**config.mk**
```make
export PLATFORM = ihp-sg13g2
export DESIGN_NAME = i2c_target
export DESIGN_NICKNAME = d
export VERILOG_FILES = /design/src/rtl/i2c_pkg.sv /design/src/rtl/i2c_line_sync.sv /design/src/rtl/i2c_target.sv
export SDC_FILE = /design/constraint.sdc
export NUM_CORES = 1
export LEC_CHECK = 0
export BUFFER_PORTS_ARGS = -buffer_cell sg13g2_buf_2
export CORE_ASPECT_RATIO = 0.8
export CORE_MARGIN = 20
export CORE_UTILIZATION = 42
export CTS_CLUSTER_SIZE = 7
export DETAILED_ROUTE_END_ITERATION = 8
export PLACE_DENSITY = 0.59
export SKIP_CTS_REPAIR_TIMING = 1
export SYNTH_ARGS = -nofsm -noshare
export SYNTH_HDL_FRONTEND = slang
export SYNTH_SLANG_ARGS = --single-unit
```
**constraint.sdc**
```tcl
create_clock -name clk -period 2.3 [get_ports clk]
set_input_delay 0.46 -clock clk [delete_from_list [all_inputs] [get_ports clk]]
set_output_delay 0.46 -clock clk [all_outputs]
set_load 0.02 [all_outputs]
```
**src/rtl/i2c_pkg.sv**
```systemverilog
// ----------------------------------------------------------------------------
// i2c_pkg
// Shared types and constants for the I2C register-write target.
//   state_t       : protocol state of the target FSM (also exported for debug)
//   DEV_ADDR_DEF  : default 7-bit device address (write byte 8'h42)
//   BYTE_W        : data/address byte width
//   BITCNT_W      : width of the per-byte bit counter (counts 0..8)
// The TX/TX_ACK states are only reachable when I2C_TGT_READ_EN is defined.
// ----------------------------------------------------------------------------
package i2c_pkg;

    localparam logic [6:0] DEV_ADDR_DEF = 7'h21;
    localparam int         BYTE_W       = 8;
    localparam int         BITCNT_W     = 4;

    typedef enum logic [3:0] {
        ST_IDLE     = 4'd0,
        ST_ADDR     = 4'd1,
        ST_ADDR_ACK = 4'd2,
        ST_REG      = 4'd3,
        ST_REG_ACK  = 4'd4,
        ST_DATA     = 4'd5,
        ST_DATA_ACK = 4'd6,
        ST_IGNORE   = 4'd7,
        ST_TX       = 4'd8,
        ST_TX_ACK   = 4'd9
    } state_t;

endpackage

```
**src/rtl/i2c_line_sync.sv**
```systemverilog
// ----------------------------------------------------------------------------
// i2c_line_sync
// Synchronises the asynchronous SCL/SDA pins into the clk domain and derives
// single-cycle bus events.
// Ports:
//   clk, rst_n          : system clock, asynchronous active-low reset
//   scl_in, sda_in      : raw pin levels (asynchronous)
//   scl_rise, scl_fall  : one-cycle pulses on synchronised SCL edges
//   start_det, stop_det : one-cycle START / STOP conditions
//   sda_s               : synchronised SDA level
// ----------------------------------------------------------------------------
module i2c_line_sync #(
    parameter int GLITCH_CYC = 2
) (
    input  logic clk,
    input  logic rst_n,
    input  logic scl_in,
    input  logic sda_in,
    output logic scl_rise,
    output logic scl_fall,
    output logic start_det,
    output logic stop_det,
    output logic sda_s
);

    logic [GLITCH_CYC-1:0] r_scl_sync;
    logic [GLITCH_CYC-1:0] r_sda_sync;
    logic                  r_scl_d;
    logic                  r_sda_d;
    logic                  w_scl_s;
    logic                  w_sda_s;

    // An idle bus is pulled high, so the chains reset to 1 to avoid
    // fabricating an edge when reset is released on a quiet bus.
    always_ff @(posedge clk or negedge rst_n) begin
        if (!rst_n) begin
            r_scl_sync <= '1;
            r_sda_sync <= '1;
            r_scl_d    <= 1'b1;
            r_sda_d    <= 1'b1;
        end else begin
            r_scl_sync <= {r_scl_sync[GLITCH_CYC-2:0], scl_in};
            r_sda_sync <= {r_sda_sync[GLITCH_CYC-2:0], sda_in};
            r_scl_d    <= w_scl_s;
            r_sda_d    <= w_sda_s;
        end
    end

    assign w_scl_s = r_scl_sync[GLITCH_CYC-1];
    assign w_sda_s = r_sda_sync[GLITCH_CYC-1];

    assign scl_rise = w_scl_s & ~r_scl_d;
    assign scl_fall = ~w_scl_s & r_scl_d;

    // SDA transitions only count as START/STOP while SCL has been high for
    // both the current and previous sample; if SCL moves in the same cycle
    // the SCL edge wins and the SDA change is treated as ordinary data.
    assign start_det = w_scl_s & r_scl_d & r_sda_d & ~w_sda_s;
    assign stop_det  = w_scl_s & r_scl_d & ~r_sda_d & w_sda_s;
    assign sda_s     = w_sda_s;

endmodule

```
**src/rtl/i2c_target.sv**
```systemverilog
// ----------------------------------------------------------------------------
// i2c_target
// I2C register-write target. Matches DEV_ADDR, ACKs, and turns
// "dev-addr(W), reg-addr, data, data, ..." into one-cycle write strobes with
// an auto-incrementing register pointer.
// Optional feature macro: I2C_TGT_READ_EN (adds register reads, R/W=1).
// Ports:
//   clk, i2c_reset_n   : system clock, asynchronous active-low reset
//   scl_in, sda_in     : bus pin levels (asynchronous)
//   sda_oe             : 1 = pull SDA low
//   wr_en/addr/data    : register-write strobe and its payload
//   busy               : addressed transaction in progress (until STOP)
//   o_dbg_state        : current FSM state, for observation only
//   rd_addr, rd_data   : register read port (I2C_TGT_READ_EN only)
// Handshake: wr_en is a one-cycle strobe with no back-pressure; wr_addr and
// wr_data are valid in that cycle and hold until the next strobe.
// ----------------------------------------------------------------------------
module i2c_target
    import i2c_pkg::*;
#(
    parameter logic [6:0] DEV_ADDR   = DEV_ADDR_DEF,
    parameter int         GLITCH_CYC = 2
) (
    input  logic        clk,
    input  logic        i2c_reset_n,
    input  logic        scl_in,
    input  logic        sda_in,
    output logic        sda_oe,
    output logic        wr_en,
    output logic [7:0]  wr_addr,
    output logic [7:0]  wr_data,
    output state_t      o_dbg_state,
    output logic        busy
`ifdef I2C_TGT_READ_EN
    ,
    output logic [7:0]  rd_addr,
    input  logic [7:0]  rd_data
`endif
);

    logic w_scl_rise, w_scl_fall, w_start, w_stop, w_sda_s;

    i2c_line_sync #(.GLITCH_CYC(GLITCH_CYC)) u_line_sync (
        .clk       (clk),
        .rst_n     (i2c_reset_n),
        .scl_in    (scl_in),
        .sda_in    (sda_in),
        .scl_rise  (w_scl_rise),
        .scl_fall  (w_scl_fall),
        .start_det (w_start),
        .stop_det  (w_stop),
        .sda_s     (w_sda_s)
    );

    state_t                r_state, w_state;
    logic [BITCNT_W-1:0]   r_bit_cnt, w_bit_cnt;
    logic [BYTE_W-1:0]     r_shift, w_shift;
    logic [BYTE_W-1:0]     r_ptr, w_ptr;
    logic                  r_sda_oe, w_sda_oe;
    logic                  r_wr_en, w_wr_en;
    logic [BYTE_W-1:0]     r_wr_addr, w_wr_addr;
    logic [BYTE_W-1:0]     r_wr_data, w_wr_data;
    logic                  r_busy, w_busy;
`ifdef I2C_TGT_READ_EN
    logic                  r_read, w_read;
    logic [BYTE_W-1:0]     r_tx, w_tx;
`endif

    always_ff @(posedge clk or negedge i2c_reset_n) begin
        if (!i2c_reset_n) begin
            r_state   <= ST_IDLE;
            r_bit_cnt <= '0;
            r_shift   <= '0;
            r_ptr     <= '0;
            r_sda_oe  <= 1'b0;
            r_wr_en   <= 1'b0;
            r_wr_addr <= '0;
            r_wr_data <= '0;
            r_busy    <= 1'b0;
`ifdef I2C_TGT_READ_EN
            r_read    <= 1'b0;
            r_tx      <= '0;
`endif
        end else begin
            r_state   <= w_state;
            r_bit_cnt <= w_bit_cnt;
            r_shift   <= w_shift;
            r_ptr     <= w_ptr;
            r_sda_oe  <= w_sda_oe;
            r_wr_en   <= w_wr_en;
            r_wr_addr <= w_wr_addr;
            r_wr_data <= w_wr_data;
            r_busy    <= w_busy;
`ifdef I2C_TGT_READ_EN
            r_read    <= w_read;
            r_tx      <= w_tx;
`endif
        end
    end

    always_comb begin
        w_state   = r_state;
        w_bit_cnt = r_bit_cnt;
        w_shift   = r_shift;
        w_ptr     = r_ptr;
        w_sda_oe  = r_sda_oe;
        w_wr_en   = 1'b0;
        w_wr_addr = r_wr_addr;
        w_wr_data = r_wr_data;
        w_busy    = r_busy;
`ifdef I2C_TGT_READ_EN
        w_read    = r_read;
        w_tx      = r_tx;
`endif

        case (r_state)
            ST_ADDR, ST_REG, ST_DATA: begin
                if (w_scl_rise) begin
                    w_shift   = {r_shift[BYTE_W-2:0], w_sda_s};
                    w_bit_cnt = r_bit_cnt + 4'd1;
                end else if (w_scl_fall && r_bit_cnt == 4'd8) begin
                    // Byte complete: every accepted byte is ACKed from here.
                    w_bit_cnt = '0;
                    w_sda_oe  = 1'b1;
                    if (r_state == ST_ADDR) begin
                        if (r_shift[7:1] == DEV_ADDR && !r_shift[0]) begin
                            w_state = ST_ADDR_ACK;
                            w_busy  = 1'b1;
`ifdef I2C_TGT_READ_EN
                            w_read  = 1'b0;
                        end else if (r_shift[7:1] == DEV_ADDR) begin
                            w_state = ST_ADDR_ACK;
                            w_busy  = 1'b1;
                            w_read  = 1'b1;
`endif
                        end else begin
                            w_state  = ST_IGNORE;
                            w_sda_oe = 1'b0;
                        end
                    end else if (r_state == ST_REG) begin
                        w_ptr   = r_shift;
                        w_state = ST_REG_ACK;
                    end else begin
                        w_wr_en   = 1'b1;
                        w_wr_addr = r_ptr;
                        w_wr_data = r_shift;
                        w_ptr     = r_ptr + 8'd1;
                        w_state   = ST_DATA_ACK;
                    end
                end
            end

            // The first SCL fall seen in an ACK state ends the 9th clock.
            ST_ADDR_ACK: begin
                if (w_scl_fall) begin
                    w_sda_oe = 1'b0;
                    w_state  = ST_REG;
`ifdef I2C_TGT_READ_EN
                    if (r_read) begin
                        w_tx      = rd_data;
                        w_sda_oe  = ~rd_data[7];
                        w_bit_cnt = '0;
                        w_state   = ST_TX;
                    end
`endif
                end
            end

            ST_REG_ACK, ST_DATA_ACK: begin
                if (w_scl_fall) begin
                    w_sda_oe = 1'b0;
                    w_state  = ST_DATA;
                end
            end

`ifdef I2C_TGT_READ_EN
            // The current bit sits in r_tx[7]; the next one is put on the
            // bus after each falling edge until all 8 have been clocked.
            ST_TX: begin
                if (w_scl_rise) begin
                    w_bit_cnt = r_bit_cnt + 4'd1;
                end else if (w_scl_fall) begin
                    if (r_bit_cnt == 4'd8) begin
                        w_sda_oe  = 1'b0;
                        w_bit_cnt = '0;
                        w_state   = ST_TX_ACK;
                    end else begin
                        w_tx     = {r_tx[BYTE_W-2:0], 1'b0};
                        w_sda_oe = ~r_tx[6];
                    end
                end
            end

            // The pointer advances on the ACK rising edge so rd_data for the
            // next byte has settled by the following falling edge.
            ST_TX_ACK: begin
                if (w_scl_rise) begin
                    if (!w_sda_s) begin
                        w_ptr = r_ptr + 8'd1;
                    end else begin
                        w_state = ST_IGNORE;
                    end
                end else if (w_scl_fall) begin
                    w_tx      = rd_data;
                    w_sda_oe  = ~rd_data[7];
                    w_bit_cnt = '0;
                    w_state   = ST_TX;
                end
            end
`endif

            default: begin
            end
        endcase

        // Bus conditions override whatever the current state decided.
        if (w_stop) begin
            w_state   = ST_IDLE;
            w_sda_oe  = 1'b0;
            w_busy    = 1'b0;
            w_bit_cnt = '0;
        end else if (w_start) begin
            w_state   = ST_ADDR;
            w_sda_oe  = 1'b0;
            w_bit_cnt = '0;
        end
    end

    assign sda_oe      = r_sda_oe;
    assign wr_en       = r_wr_en;
    assign wr_addr     = r_wr_addr;
    assign wr_data     = r_wr_data;
    assign busy        = r_busy;
    assign o_dbg_state = r_state;
`ifdef I2C_TGT_READ_EN
    assign rd_addr     = r_ptr;
`endif

endmodule

```
[Yosys cells after proc, flatten, opt, wreduce, memory -nomap -nowiden]
Cells that the tools add are included.
W data, S select, Z words.
Storage, ports and cells
  register bits: 49
  output and inout port bits: 23
  logic and storage cells: 99
  input bits: 4
Cells by class
  reduce and logical (&&, ||, !) cells: 21
  bitwise gates (word level): 14
  mux-type cells: 35
  equal/unequal tests: 14
  $add $sub $neg: 2
Operator list (number)
  $mux W4: 12
  $mux W1: 18
  $reduce_and A5 Y1: 3
  $eq A4 B3 Y1 const B: 3
  $ne A4 B2 Y1 const B: 3
  $pmux W4 S3: 1
  $add A8 B1 Y8 const B: 1
  $eq A4 B2 Y1 const B: 2
  $mux W8: 1
  $reduce_and A4 Y1: 2
  $reduce_bool A2 Y1: 4
  $reduce_bool A4 Y1: 2
  $and A1 B1 Y1: 7
  $eq A7 B6 Y1 const B: 1
  $not A1 Y1: 7
  $reduce_or A3 Y1: 2
  $reduce_bool A5 Y1: 1
  $add A4 B1 Y4 const B: 1
  $eq A4 B1 Y1 const B: 1
  $eq A4 B4 Y1 const B: 1
  $ne A4 B1 Y1 const B: 1
  $ne A4 B4 Y1 const B: 1
  $reduce_and A2 Y1: 2
  $mux W3: 1
  other kinds (7): 8

[Depth between registers and ports, before layout]
Gate-level depths: netlist of the first run.
  depth in word-level cells: 9
  gate-level depth with buffers: 7
  gate-level depth less buffers: 5

[By module]
From an unflattened synthesis of the first run, not the netlist that was laid out.
Unflattened totals
  cells, all modules: 205
  area, all modules: 4044.2 sq um
Modules (own cells, without submodules)
  i2c_target: instances 1, area each 3663.2 sq um, cells each 191, seq. area each 2057.5 sq um
  i2c_line_sync: instances 1, area each 381.0 sq um, cells each 14, seq. area each 293.9 sq um

[Worst setup path after synthesis of the first run]
No wires, ideal clock.
  kind: reg2reg
  from: register r_state[0] (netlist: o_dbg_state[0])
  to: register r_wr_addr[0] (netlist: wr_addr[0])
  arrival time: 1.111 ns
  setup time: 0.122 ns
  data required time: 2.178 ns
  setup slack: 1.067 ns
  path buffers: 2
  period minus slack after synthesis: 1.233 ns
  cell stages (with the launch flop): 7
  cells stage by stage: dfrbpq_1 -> inv_1 -> or4_1 -> buf_4 -> nor2_2 -> buf_8 -> mux2_1
On the way
  cells in the longest elaborated chain, start to end: 3
  elaborated cells on any way between the ends: 7
  those cells by class: eq/ne: 3; bitwise: 2; reduce/logical: 2
Ends and longest elaborated chain
  from (decl): line i2c_target.sv:55  | state_t r_state, w_state;
  from (signal assigned): line i2c_target.sv:85  | r_state <= w_state;
  $eq A4 B1 Y1 (tied with other cells): line i2c_target.sv:116, i2c_target.sv:125
  $reduce_or A3 Y1 or $not A1 Y1 (tied branches)
  $reduce_and A5 Y1 (no source line) *
  to (signal assigned): line i2c_target.sv:91  | r_wr_addr <= w_wr_addr;
  to (decl): line i2c_target.sv:61  | logic [BYTE_W-1:0] r_wr_addr, w_wr_addr;
Every way passes the cells marked *; elsewhere a longest branch is shown, timed or not.
A chain may end at the register's enable or synchronous reset.

[Worst setup path after layout of the first run]
  from: register r_bit_cnt[1]
  to: register r_wr_data[7] (netlist: wr_data[7])
On the way
  cells in the longest elaborated chain, start to end: 3
Ends and longest elaborated chain
  from (decl): line i2c_target.sv:56  | logic [BITCNT_W-1:0] r_bit_cnt, w_bit_cnt;
  from (signal assigned): line i2c_target.sv:86  | r_bit_cnt <= w_bit_cnt;
  $eq A4 B4 Y1: line i2c_target.sv:121  | end else if (w_scl_fall && r_bit_cnt == 4'd8) begin
  $logic_and A1 B1 Y1: line i2c_target.sv:121
  $reduce_and A5 Y1 (no source line)
  to (signal assigned): line i2c_target.sv:92  | r_wr_data <= w_wr_data;
  to (decl): line i2c_target.sv:62  | logic [BYTE_W-1:0] r_wr_data, w_wr_data;
No other way between the ends.

==> results by group, run 1 <==
Die
  – Starting Density: between 40 and 50%
  – Die width: 149 um
  – CORE AREA: approximately 9000 um^2
  – Die H: roughly 130 um
  – Die area: around 19000 um^2
  – # IOs: 27
  – Cell row count: 22
  – # Taps: 0

Drt
  – Remaining antenna violation count: 0
  – Initial DRT Pass Iterations: 4
  – Via density: 6.40
  – DRC viols: 0
  – Via count: about 1500
  – Final WL: 6050 um
  – DRT iter0 DRCs: 65
  – Wirelength per Cell: around 26 um

STA
  – Final Critical Period: ~1400 ps
  – Final setup violation count: 0
  – Final worst setup slack: 886 ps
  – Period utilization: 61.5%
  – Max frequency: a little over 700 MHz
  – Setup_tns: 0 ps
  – Clock skew: roughly 9 ps
  – Final hold vios: 0
  – RSZ-0062 raised after global routing: no
  – Worst rel slew slack: around nine tenths
  – Pins over their fanout limit: 0
  – Worst hold slack: 194 ps
  – Slew @ Worst Pin: roughly 280 ps
  – Pins Over Slew Limit: 0

Run status
  – Outcome: finished clean

Cells and area
  – Area of the multi-input gates: 1460 um^2
  – ANT cells: 0
  – Final #Nets: about 240
  – P&R area growth vs syn: 8.75%
  – Reg area: around 2400 um^2
  – Fillers: between 500 and 600
  – Fraction of layout cells with a size suffix above 1: 15.3%

Synthesis
  – Top cell type's share of synthesized area: around three fifths
  – Synth Instances: just under 200
  – Post-synth top cells: dfrbpq_1, mux2_1, o21ai_1
  – Post-Syn Nets: 201
  – Syn Area/Cell: 20.1 um^2
  – Most numerous cell in the Yosys netlist: dfrbpq_1
  – Mapped cell area: about 4000 um^2
  – FF+latch count, synth: 48
  – Ys flop type: dfrbpq_1
  – Syn. warnings: 1
  – Register area share after synthesis: 59.3%
  – Cell taking the most area after synthesis: dfrbpq_1
  – Unique masters post-synth: 27
  – Top cells by area, synth: dfrbpq_1, mux2_1, o21ai_1

Place
  – DP HPWL: ~4600 um
  – Setup Slack @ Placement: about 880 ps
  – Number of I/O port buffers: 25
  – GP Congestion: approximately 0.49

Clocking
  – CTS H-Tree Depth: 3
  – Bufs on Longest Clock Path: 2
  – Clock latency on the worst-skew pair: about 240 ps
  – Total CTS buffers: 9
  – Root Buffer: buf_4
  – Worst-path clk slew: 40 ps
  – Clk sinks: 48
  – CTS tree: built

Worst hold path
  – Hold/Removal Path Class: flop to flop

Setup path
  – Slowest cell on the critical path: or4_1
  – Worst Setup Start Kind: flop
  – Critical Path RT: about 2400 ps
  – Worst path max stage delay: between 200 and 300 ps
  – WP data arrival: 1530 ps
  – Crit path cell chain: or2_1 > or4_1 > nor2_2 > buf_1 > mux2_1
  – Critical path type: flop to flop
  – Worst-path maximum fanout: 8
  – Critical path capture point type: flop

Pwr
  – Leakage Power: between 0.3 and 0.4 uW
  – Power Density: 465 nW/um^2
  – VDD IR max: 4.18 mV

Global route
  – GRT Overall Usage: ~4.8%
  – Vias in the first global route: 1631
  – First-pass GRT wire length: 9910 um
  – Largest net degree at the start of global routing: 9
  – GR Overflow Total: 0
  – Initial antenna violation count: 0

Job
  – MaxCap Viol Count: 0
[cell families after synthesis]
kind of cell	Yosys count	synth area share, %
AOI/OAI and AO/OA	43	10.9
xor gates and xnor gates	1	0.366
other	1	0.183
and+or+nand+nor	61	13.6
DFF	48	59.3
buffers and inverters	17	3.71
muxes	26	11.9
[path summary, 6_finish.rpt]
kind	from	end	slack [ps]	cells past startpoint
max	r_bit_cnt[1]$_DFFE_PN0P_	wr_data[7]$_DFFE_PN0P_	890	5
max in group asynchronous	i2c_reset_n	o_dbg_state[2]$_DFFE_PN0P_	1270	3
max reg2reg	r_bit_cnt[1]$_DFFE_PN0P_	wr_data[7]$_DFFE_PN0P_	890	5
min reg2reg	u_line_sync.r_scl_sync[0]$_DFF_PN1_	u_line_sync.r_scl_sync[1]$_DFF_PN1_	190	0
min	u_line_sync.r_scl_sync[0]$_DFF_PN1_	u_line_sync.r_scl_sync[1]$_DFF_PN1_	190	0
min in group asynchronous	i2c_reset_n	wr_data[4]$_DFFE_PN0P_	460	1
[per-stage QoR]
stage	total power (uW)	area (um^2)	util, %	instances
after detailed placement	1700	4180	46.5	226
after floorplan	1610	3960	-	197
after global placement	1700	4180	46.5	226
final	2000	4310	48.0	235
after global routing	2100	4310	48.0	235
after CTS	2020	4310	48.0	235
[layout by cell type (no fill, tap or decap), drive strengths merged]
cell type and count:
dfrbpq 48, buf 46, mux2 26, o21ai 18, nor2 14, a21oi 13, nand2b 12, nand2 11
inv 9, nor2b 7, a221oi 4, a22oi 4, nand4 4, a21o 4, and2 3, nand3 3
nor3 2, nor4 2, or2 1, or4 1, xor2 1, and4 1, tielo 1
[worst max-delay path: cells and delay by family, from the launching register on]
family / cells / cell delay [ps]
buffers and inverters: 1 / 250
muxes: 1 / 210
and+or+nand+nor: 3 / 610
DFF: 1 / 220
[layout make-up]
class                           count  share of cell area (%)
Timing Repair Buffer               37                    7.28
Inverter                            9                    1.14
Clock buffer                        9                    3.03
Sequential cell                    48                    54.6
Multi-Input combinational cell    131                    33.8
Tie cell                            1                   0.168
[per-layer routing]
layer	share of wire, %	up-vias	GRT usage [%]	wire [um]
Metal2	47	683	10.7	2850
Metal3	52	12	8.63	3140
Metal5	0	-	0	0
Metal1	-	809	-	-
Metal4	0.81	0	0	49
[sequential cells by signal (all words and copies together) (netlist names), 2 cells and up]
name                    count
r_shift                     8
r_ptr                       8
wr_data                     8
wr_addr                     8
u_line_sync.r_sda_sync      2
u_line_sync.r_scl_sync      2
r_bit_cnt                   4
o_dbg_state                 3
[power breakdown]
part / switching [uW] / internal [uW] / total [uW]
sequential: 75.9 / 1270 / 1340
combinational: 194 / 148 / 342
clock: 174 / 144 / 318
total: 444 / 1560 / 2000
(Power assumes the default switching activity.)
==> run 2, diff against run 1 <==
- clock period: 2.3 -> 1.4 ns (I/O delays scaled with it)
==> results by group, run 2 (synthesis results as in run 1) <==
Cells and area
  – Cell Count, Final, Fillers Out: 242 (+3.0%)
  – Final #Nets: 248 (+2.9%)
  – P&R area growth vs syn: 10.2%
  – Fillers: 509 (+0.59%)
  – Fraction of layout cells with a size suffix above 1: 16.1% (+0.80 points)
  – ANT cells: 0 (unchanged)
  – Commonest non-fill, non-tap cell in the layout: dfrbpq_1
  – Commonest cells after routing, fill and taps aside: dfrbpq_1, buf_2, mux2_1

Pwr
  – Power Density: 755 nW/um^2 (+62%)
  – Leakage Power: 0.311 uW (-1.3%)
  – VDD IR max: 6.37 mV (+52%)
  – Total power: 3300 uW (+64%)

Drt
  – DRC viols: 0 (unchanged)
  – Final WL: 6120 um (+1.2%)
  – Wire length on Metal4: 82 um (+67%)
  – Wirelength per Cell: 25.3 um (-1.7%)
  – Initial DRT Pass Iterations: 4 (unchanged)
  – DRT iter0 DRCs: 37 (-43%)
  – Via density: 6.26 (-2.2%)
  – DR WL Metal3: 3030 um (-3.8%)
  – Remaining antenna violation count: 0 (unchanged)
  – Wl on Metal2: 3000 um (+5.0%)
  – Via count: 1514 (+0.66%)

Clocking
  – Clock latency on the worst-skew pair: 230 ps (about the same)
  – CTS tree: built
  – Clk sinks: 48 (unchanged)
  – Total CTS buffers: 9 (unchanged)
  – Root Buffer: buf_4
  – Worst-path clk slew: 40 ps (about the same)
  – CTS H-Tree Depth: 3 (unchanged)
  – Bufs on Longest Clock Path: 2 (unchanged)

Die
  – # IOs: 27 (unchanged)
  – Die area: 18900 um^2 (unchanged)
  – Die H: 127 um (unchanged)
  – Die width: 149 um (unchanged)
  – CORE AREA: 8980 um^2 (unchanged)
  – Cell row count: 22 (unchanged)
  – Starting Density: 44.1% (unchanged)
  – # Taps: 0 (unchanged)

Place
  – GP Congestion: 0.494 (+0.22%)
  – DP HPWL: 4740 um (+3.1%)
  – Number of I/O port buffers: 25 (unchanged)
  – Placed Cells incl. Taps: 233 (+3.1%)

STA
  – Setup_tns: 0 ps (unchanged)
  – Pins over their fanout limit: 0 (unchanged)
  – Worst hold slack: 150 ps (-43.9 ps)
  – Final setup violation count: 0 (unchanged)
  – Period utilization: 91.2% (+30 points)
  – Slew @ Worst Pin: 271 ps (-10.3 ps)
  – Worst rel slew slack: 89.2% (+0.41 points)
  – Max frequency: 783 MHz (+11%)
  – Pins Over Slew Limit: 0 (unchanged)
  – Final Critical Period: 1280 ps (-137 ps)
  – Clock skew: 7.24 ps (-1.82 ps)
  – Final hold vios: 0 (unchanged)
  – RSZ-0062 raised after global routing: no

Run status
  – Outcome: finished clean

Setup path
  – Flop-to-flop setup slack: 120 ps (-760 ps)
  – Critical Path RT: 1510 ps (-900 ps)
  – Critical path capture point type: flop
  – Worst Setup Start Kind: flop
  – Critical path type: flop to flop
  – WP data arrival: 1390 ps (-140 ps)
  – Worst-path maximum fanout: 7 (-1)

Global route
  – GR Overflow Total: 0 (unchanged)
  – First-pass GRT wire length: 9970 um (+0.59%)
  – Initial antenna violation count: 0 (unchanged)
  – GRT Overall Usage: 4.81% (+0.038 points)
  – Vias in the first global route: 1647 (+0.98%)
  – Largest net degree at the start of global routing: 9 (unchanged)

Worst hold path
  – Hold/Removal Path Class: primary input to flop

Job
  – MaxCap Viol Count: 0 (unchanged)
==> run 2: cell types whose count changed in the layout (fill, tap and decap cells not counted) <==
| cell | before | now |
|---|---|---|
| buf_1 | 12 | 16 |
| buf_2 | 25 | 28 |
==> run 2: metal layers <==
metal   share of wire, %  track usage [%]
Metal2                49             10.9
Metal3                49             8.59
Metal4               1.3                0
Metal5              0.21                0
==> run 2: power by group <==
part	switching, uW	internal [uW]
Clock	278	236
Sequential	134	2080
Combinational	312	251
==> run 2: through the flow <==
step                worst slack (ps)  cell area (um^2)  utilization (%)
floorplan                        167              3960                -
global placement                 163              4230             47.1
detailed placement               116              4230             47.1
CTS                             84.3              4360             48.6
global route                    14.0              4370             48.6
finish                           123              4370             48.6
==> run 2: path summary, 6_finish.rpt <==
| kind | cells after the start | from | end |
|---|---|---|---|
| min | 2 | scl_in | u_line_sync.r_scl_sync[0]$_DFF_PN1_ |
| min reg2reg | 0 | u_line_sync.r_sda_sync[0]$_DFF_PN1_ | u_line_sync.r_sda_sync[1]$_DFF_PN1_ |
| max reg2reg | 5 | r_bit_cnt[1]$_DFFE_PN0P_ | wr_addr[2]$_DFFE_PN0P_ |
| min in group asynchronous | 1 | i2c_reset_n | r_shift[5]$_DFFE_PN0P_ |
| max in group asynchronous | 3 | i2c_reset_n | wr_addr[2]$_DFFE_PN0P_ |
| max | 5 | r_bit_cnt[1]$_DFFE_PN0P_ | wr_addr[2]$_DFFE_PN0P_ |
==> run 2: layout make-up <==
class                           count  area (um^2)  area share (%)
Multi-Input combinational cell    131         1460            33.4
Inverter                            9         49.0            1.12
Clock buffer                        9          131            2.99
Sequential cell                    48         2350            53.9
Timing Repair Buffer               44          370            8.48
Tie cell                            1         7.26           0.166
==> run 2: worst max-delay path, cell delays in order (launching register included) <==
cell and delay [ps]:
dfrbpq_1 230, or2_1 150, or4_1 290, nor2_2 120
buf_1 180, mux2_1 190
==> run 3, diff against run 2 <==
- ABC_AREA: unset -> 1
==> results by group, run 3 <==
Setup path
  – Critical path capture point type: flop
  – Crit path cell chain: inv_1 > nor2_1 > nand2_2 > inv_2 > buf_1 > nand2_1 > o21ai_1 > nand2_1 > o21ai_1
  – Worst path max stage delay: 220 ps (-70 ps)
  – Slowest cell on the critical path: dfrbpq_1
  – WP data arrival: 1280 ps (-110 ps)
  – Worst-path maximum fanout: 8 (+1)
  – First element of the critical path: o_dbg_state[0]$_DFFE_PN0P_
  – Critical Path RT: 1510 ps (about the same)
  – Worst Setup Start Kind: flop
  – Reg2Reg Launch Point: o_dbg_state[0]$_DFFE_PN0P_
  – Critical path type: flop to flop
  – Cells on worst reg2reg path: 9 (+4)

Worst hold path
  – Hold_sp: scl_in
  – Hold/Removal Path Class: primary input to flop
  – Hold path depth: 2 (unchanged)

Pwr
  – Internal: 2360 uW (-8.4%)
  – VDD IR max: 5.50 mV (-14%)
  – Psw: 572 uW (-21%)
  – Comb pwr share: 11.6% (-5.5 points)
  – Power Density: 639 nW/um^2 (-15%)
  – Register share of total power: 70.6% (+3.3 points)
  – Share of power burned in the clock network: 17.8% (+2.2 points)
  – Net Sw Frac: 19.5% (-2.4 points)
  – Leakage Power: 0.305 uW (-2.0%)

STA
  – Clock skew: 5.75 ps (-1.50 ps)
  – Slew @ Worst Pin: 314 ps (+42.0 ps)
  – Final hold vios: 0 (unchanged)
  – Final Critical Period: 1170 ps (-106 ps)
  – Max frequency: 854 MHz (+9.0%)
  – RSZ-0062 raised after global routing: no
  – Period utilization: 83.6% (-7.6 points)
  – Worst rel slew slack: 87.5% (-1.7 points)
  – Setup_tns: 0 ps (unchanged)
  – Pins Over Slew Limit: 0 (unchanged)
  – Final setup violation count: 0 (unchanged)
  – Final worst setup slack: 229 ps (+106 ps)
  – Pins over their fanout limit: 0 (unchanged)

Place
  – GP Congestion: 0.481 (-2.5%)
  – Number of I/O port buffers: 25 (unchanged)
  – DP HPWL: 5040 um (+6.2%)
  – DP Area: 4420 um^2 (+4.5%)
  – Setup Slack @ Placement: 150 ps (+33.8 ps)

Clocking
  – Worst-path clk slew: 50 ps (about the same)
  – CTS H-Tree Depth: 3 (unchanged)
  – Total CTS buffers: 9 (unchanged)
  – Bufs on Longest Clock Path: 2 (unchanged)
  – CTS tree: built
  – Clk sinks: 48 (unchanged)
  – Root Buffer: buf_4
  – Clock latency on the worst-skew pair: 240 ps (about the same)

Die
  – # IOs: 27 (unchanged)
  – Die width: 150 um (+1.2%)
  – Starting Density: 44.8% (+0.72 points)
  – # Taps: 0 (unchanged)
  – Die area: 19300 um^2 (+2.4%)
  – CORE AREA: 9140 um^2 (+1.8%)
  – Cell row count: 22 (unchanged)
  – Die H: 128 um (+1.2%)

Cells and area
  – Commonest non-fill, non-tap cell in the layout: nand2_1
  – Commonest cells after routing, fill and taps aside: nand2_1, dfrbpq_1, nor2_1
  – Area of the multi-input gates: 1450 um^2 (-0.37%)
  – Fillers: 548 (+7.7%)
  – Cell area after layout: 4580 um^2 (+4.9%)
  – ANT cells: 0 (unchanged)
  – Final design utilization: 50.1% (+1.5 points)
  – P&R area growth vs syn: 11.7%
  – Fraction of layout cells with a size suffix above 1: 19.8% (+3.7 points)
  – Final #Nets: 309 (+25%)
  – Reg area: 2350 um^2 (unchanged)

Synthesis
  – Top cell type's share of synthesized area: 57.4% (-2.0 points)
  – Post-Syn Nets: 261 (+30%)
  – Syn. warnings: 1 (unchanged)
  – Xor/xnor cell area share of the yosys netlist: 0.708% (+0.34 points)
  – Post-synthesis compound-gate area fraction: 12.0% (+1.1 points)
  – Synth Instances: 257 (+30%)
  – Unique masters post-synth: 22 (-19%)
  – Largest family of logic cells by synthesized area: simple AND/OR/NAND/NOR gates
  – Simple-gate area share of the yosys netlist: 22.7% (+9.2 points)
  – Register area share after synthesis: 57.4% (-2.0 points)
  – Ys flop type: dfrbpq_1
  – Cell taking the most area after synthesis: dfrbpq_1
  – Top cells by area, synth: dfrbpq_1, nand2_1, nor2_1
  – Post-synth top cells: nand2_1, dfrbpq_1, nor2_1
  – Post-synthesis mux area share: 0% (-12 points)
  – Mapped cell area: 4100 um^2 (+3.4%)
  – Syn Area/Cell: 15.9 um^2 (-21%)
  – FF+latch count, synth: 48 (unchanged)
  – Most numerous cell in the Yosys netlist: nand2_1

Drt
  – Via density: 5.65 (-9.6%)
  – DRC viols: 0 (unchanged)
  – DRT iter0 DRCs: 57 (+54%)
  – Wirelength per Cell: 21.2 um (-16%)
  – Final WL: 6420 um (+5.0%)
  – Remaining antenna violation count: 0 (unchanged)
  – Initial DRT Pass Iterations: 4 (unchanged)
  – Via count: 1713 (+13%)

Run status
  – Outcome: finished clean

Job
  – MaxCap Viol Count: 0 (unchanged)

Global route
  – GR Overflow Total: 0 (unchanged)
  – Largest net degree at the start of global routing: 9 (unchanged)
  – First-pass GRT wire length: 10400 um (+4.7%)
  – Initial antenna violation count: 0 (unchanged)
  – GRT Overall Usage: 4.93% (+0.12 points)
  – Vias in the first global route: 1794 (+8.9%)
-- run 3: changes by cell type after synthesis, sizes merged, moves of 3 or more --
cell | previous run | this run
nor2b | 7 | 1
a22oi | 4 | 1
a221oi | 4 | 0
nand3 | 3 | 13
a21o | 4 | 1
a21oi | 13 | 21
and2 | 3 | 0
nand2b | 12 | 0
nor2 | 14 | 41
nand2 | 11 | 56
mux2 | 26 | 0
o21ai | 18 | 24
inv | 9 | 34
-- run 3: logic make-up (layout without fill, tap and decap cells) --
group	Yosys count	count (layout)
flops	48	48
xor+xnor	2	2
buf+inv	41	87
compound gates	47	47
simple gates	118	118
other cells	1	1
-- run 3: power by group through the flow --
| stage | registers [uW] | clock network (uW) | logic (uW) |
|---|---|---|---|
| 3_3_place_gp | 2090 | 0 | 339 |
| 2_1_floorplan | 2100 | 0 | 214 |
| 6_report | 2070 | 521 | 341 |
| 3_5_place_dp | 2090 | 0 | 343 |
| 5_1_grt | 2080 | 586 | 384 |
| 4_1_cts | 2060 | 541 | 346 |
-- run 3: final cells by class --
type,count,area share [%]
Sequential cell,48,51.4
Multi-Input combinational cell,167,31.7
Timing Repair Buffer,44,9.79
Inverter,34,4.12
Clock buffer,9,2.85
Tie cell,1,0.159
-- run 3: path summary, 6_finish.rpt --
kind / to / slack, ps
min reg2reg: u_line_sync.r_scl_sync[1]$_DFF_PN1_ / 200
min in group asynchronous: r_ptr[7]$_DFFE_PN0P_ / 300
max reg2reg: r_ptr[3]$_DFFE_PN0P_ / 230
max: r_ptr[3]$_DFFE_PN0P_ / 230
min: u_line_sync.r_scl_sync[0]$_DFF_PN1_ / 150
max in group asynchronous: r_bit_cnt[3]$_DFFE_PN0P_ / 780
-- run 3: worst max-delay path: cells and delay by family (launching register included) --
| family | cells | cell delay, ps |
|---|---|---|
| simple gates | 4 | 420 |
| buf+inv | 3 | 300 |
| flops | 1 | 220 |
| compound gates | 2 | 90 |
-- run 3: per-layer routing --
| layer | up-vias | wire [um] | GRT usage [%] |
|---|---|---|---|
| Metal5 | - | 0 | 0 |
| Metal4 | 0 | 110 | 0 |
| Metal3 | 15 | 3290 | 9.03 |
| Metal2 | 750 | 3020 | 10.9 |
| Metal1 | 948 | - | - |
-- run 3: per-stage QoR --
step / instances / total power (uW) / hold WS (ps)
floorplan: 257 / 2310 / 184
finish: 303 / 2930 / 146
global placement: 293 / 2420 / 185
CTS: 302 / 2950 / 132
detailed placement: 293 / 2430 / 186
global route: 303 / 3040 / 116
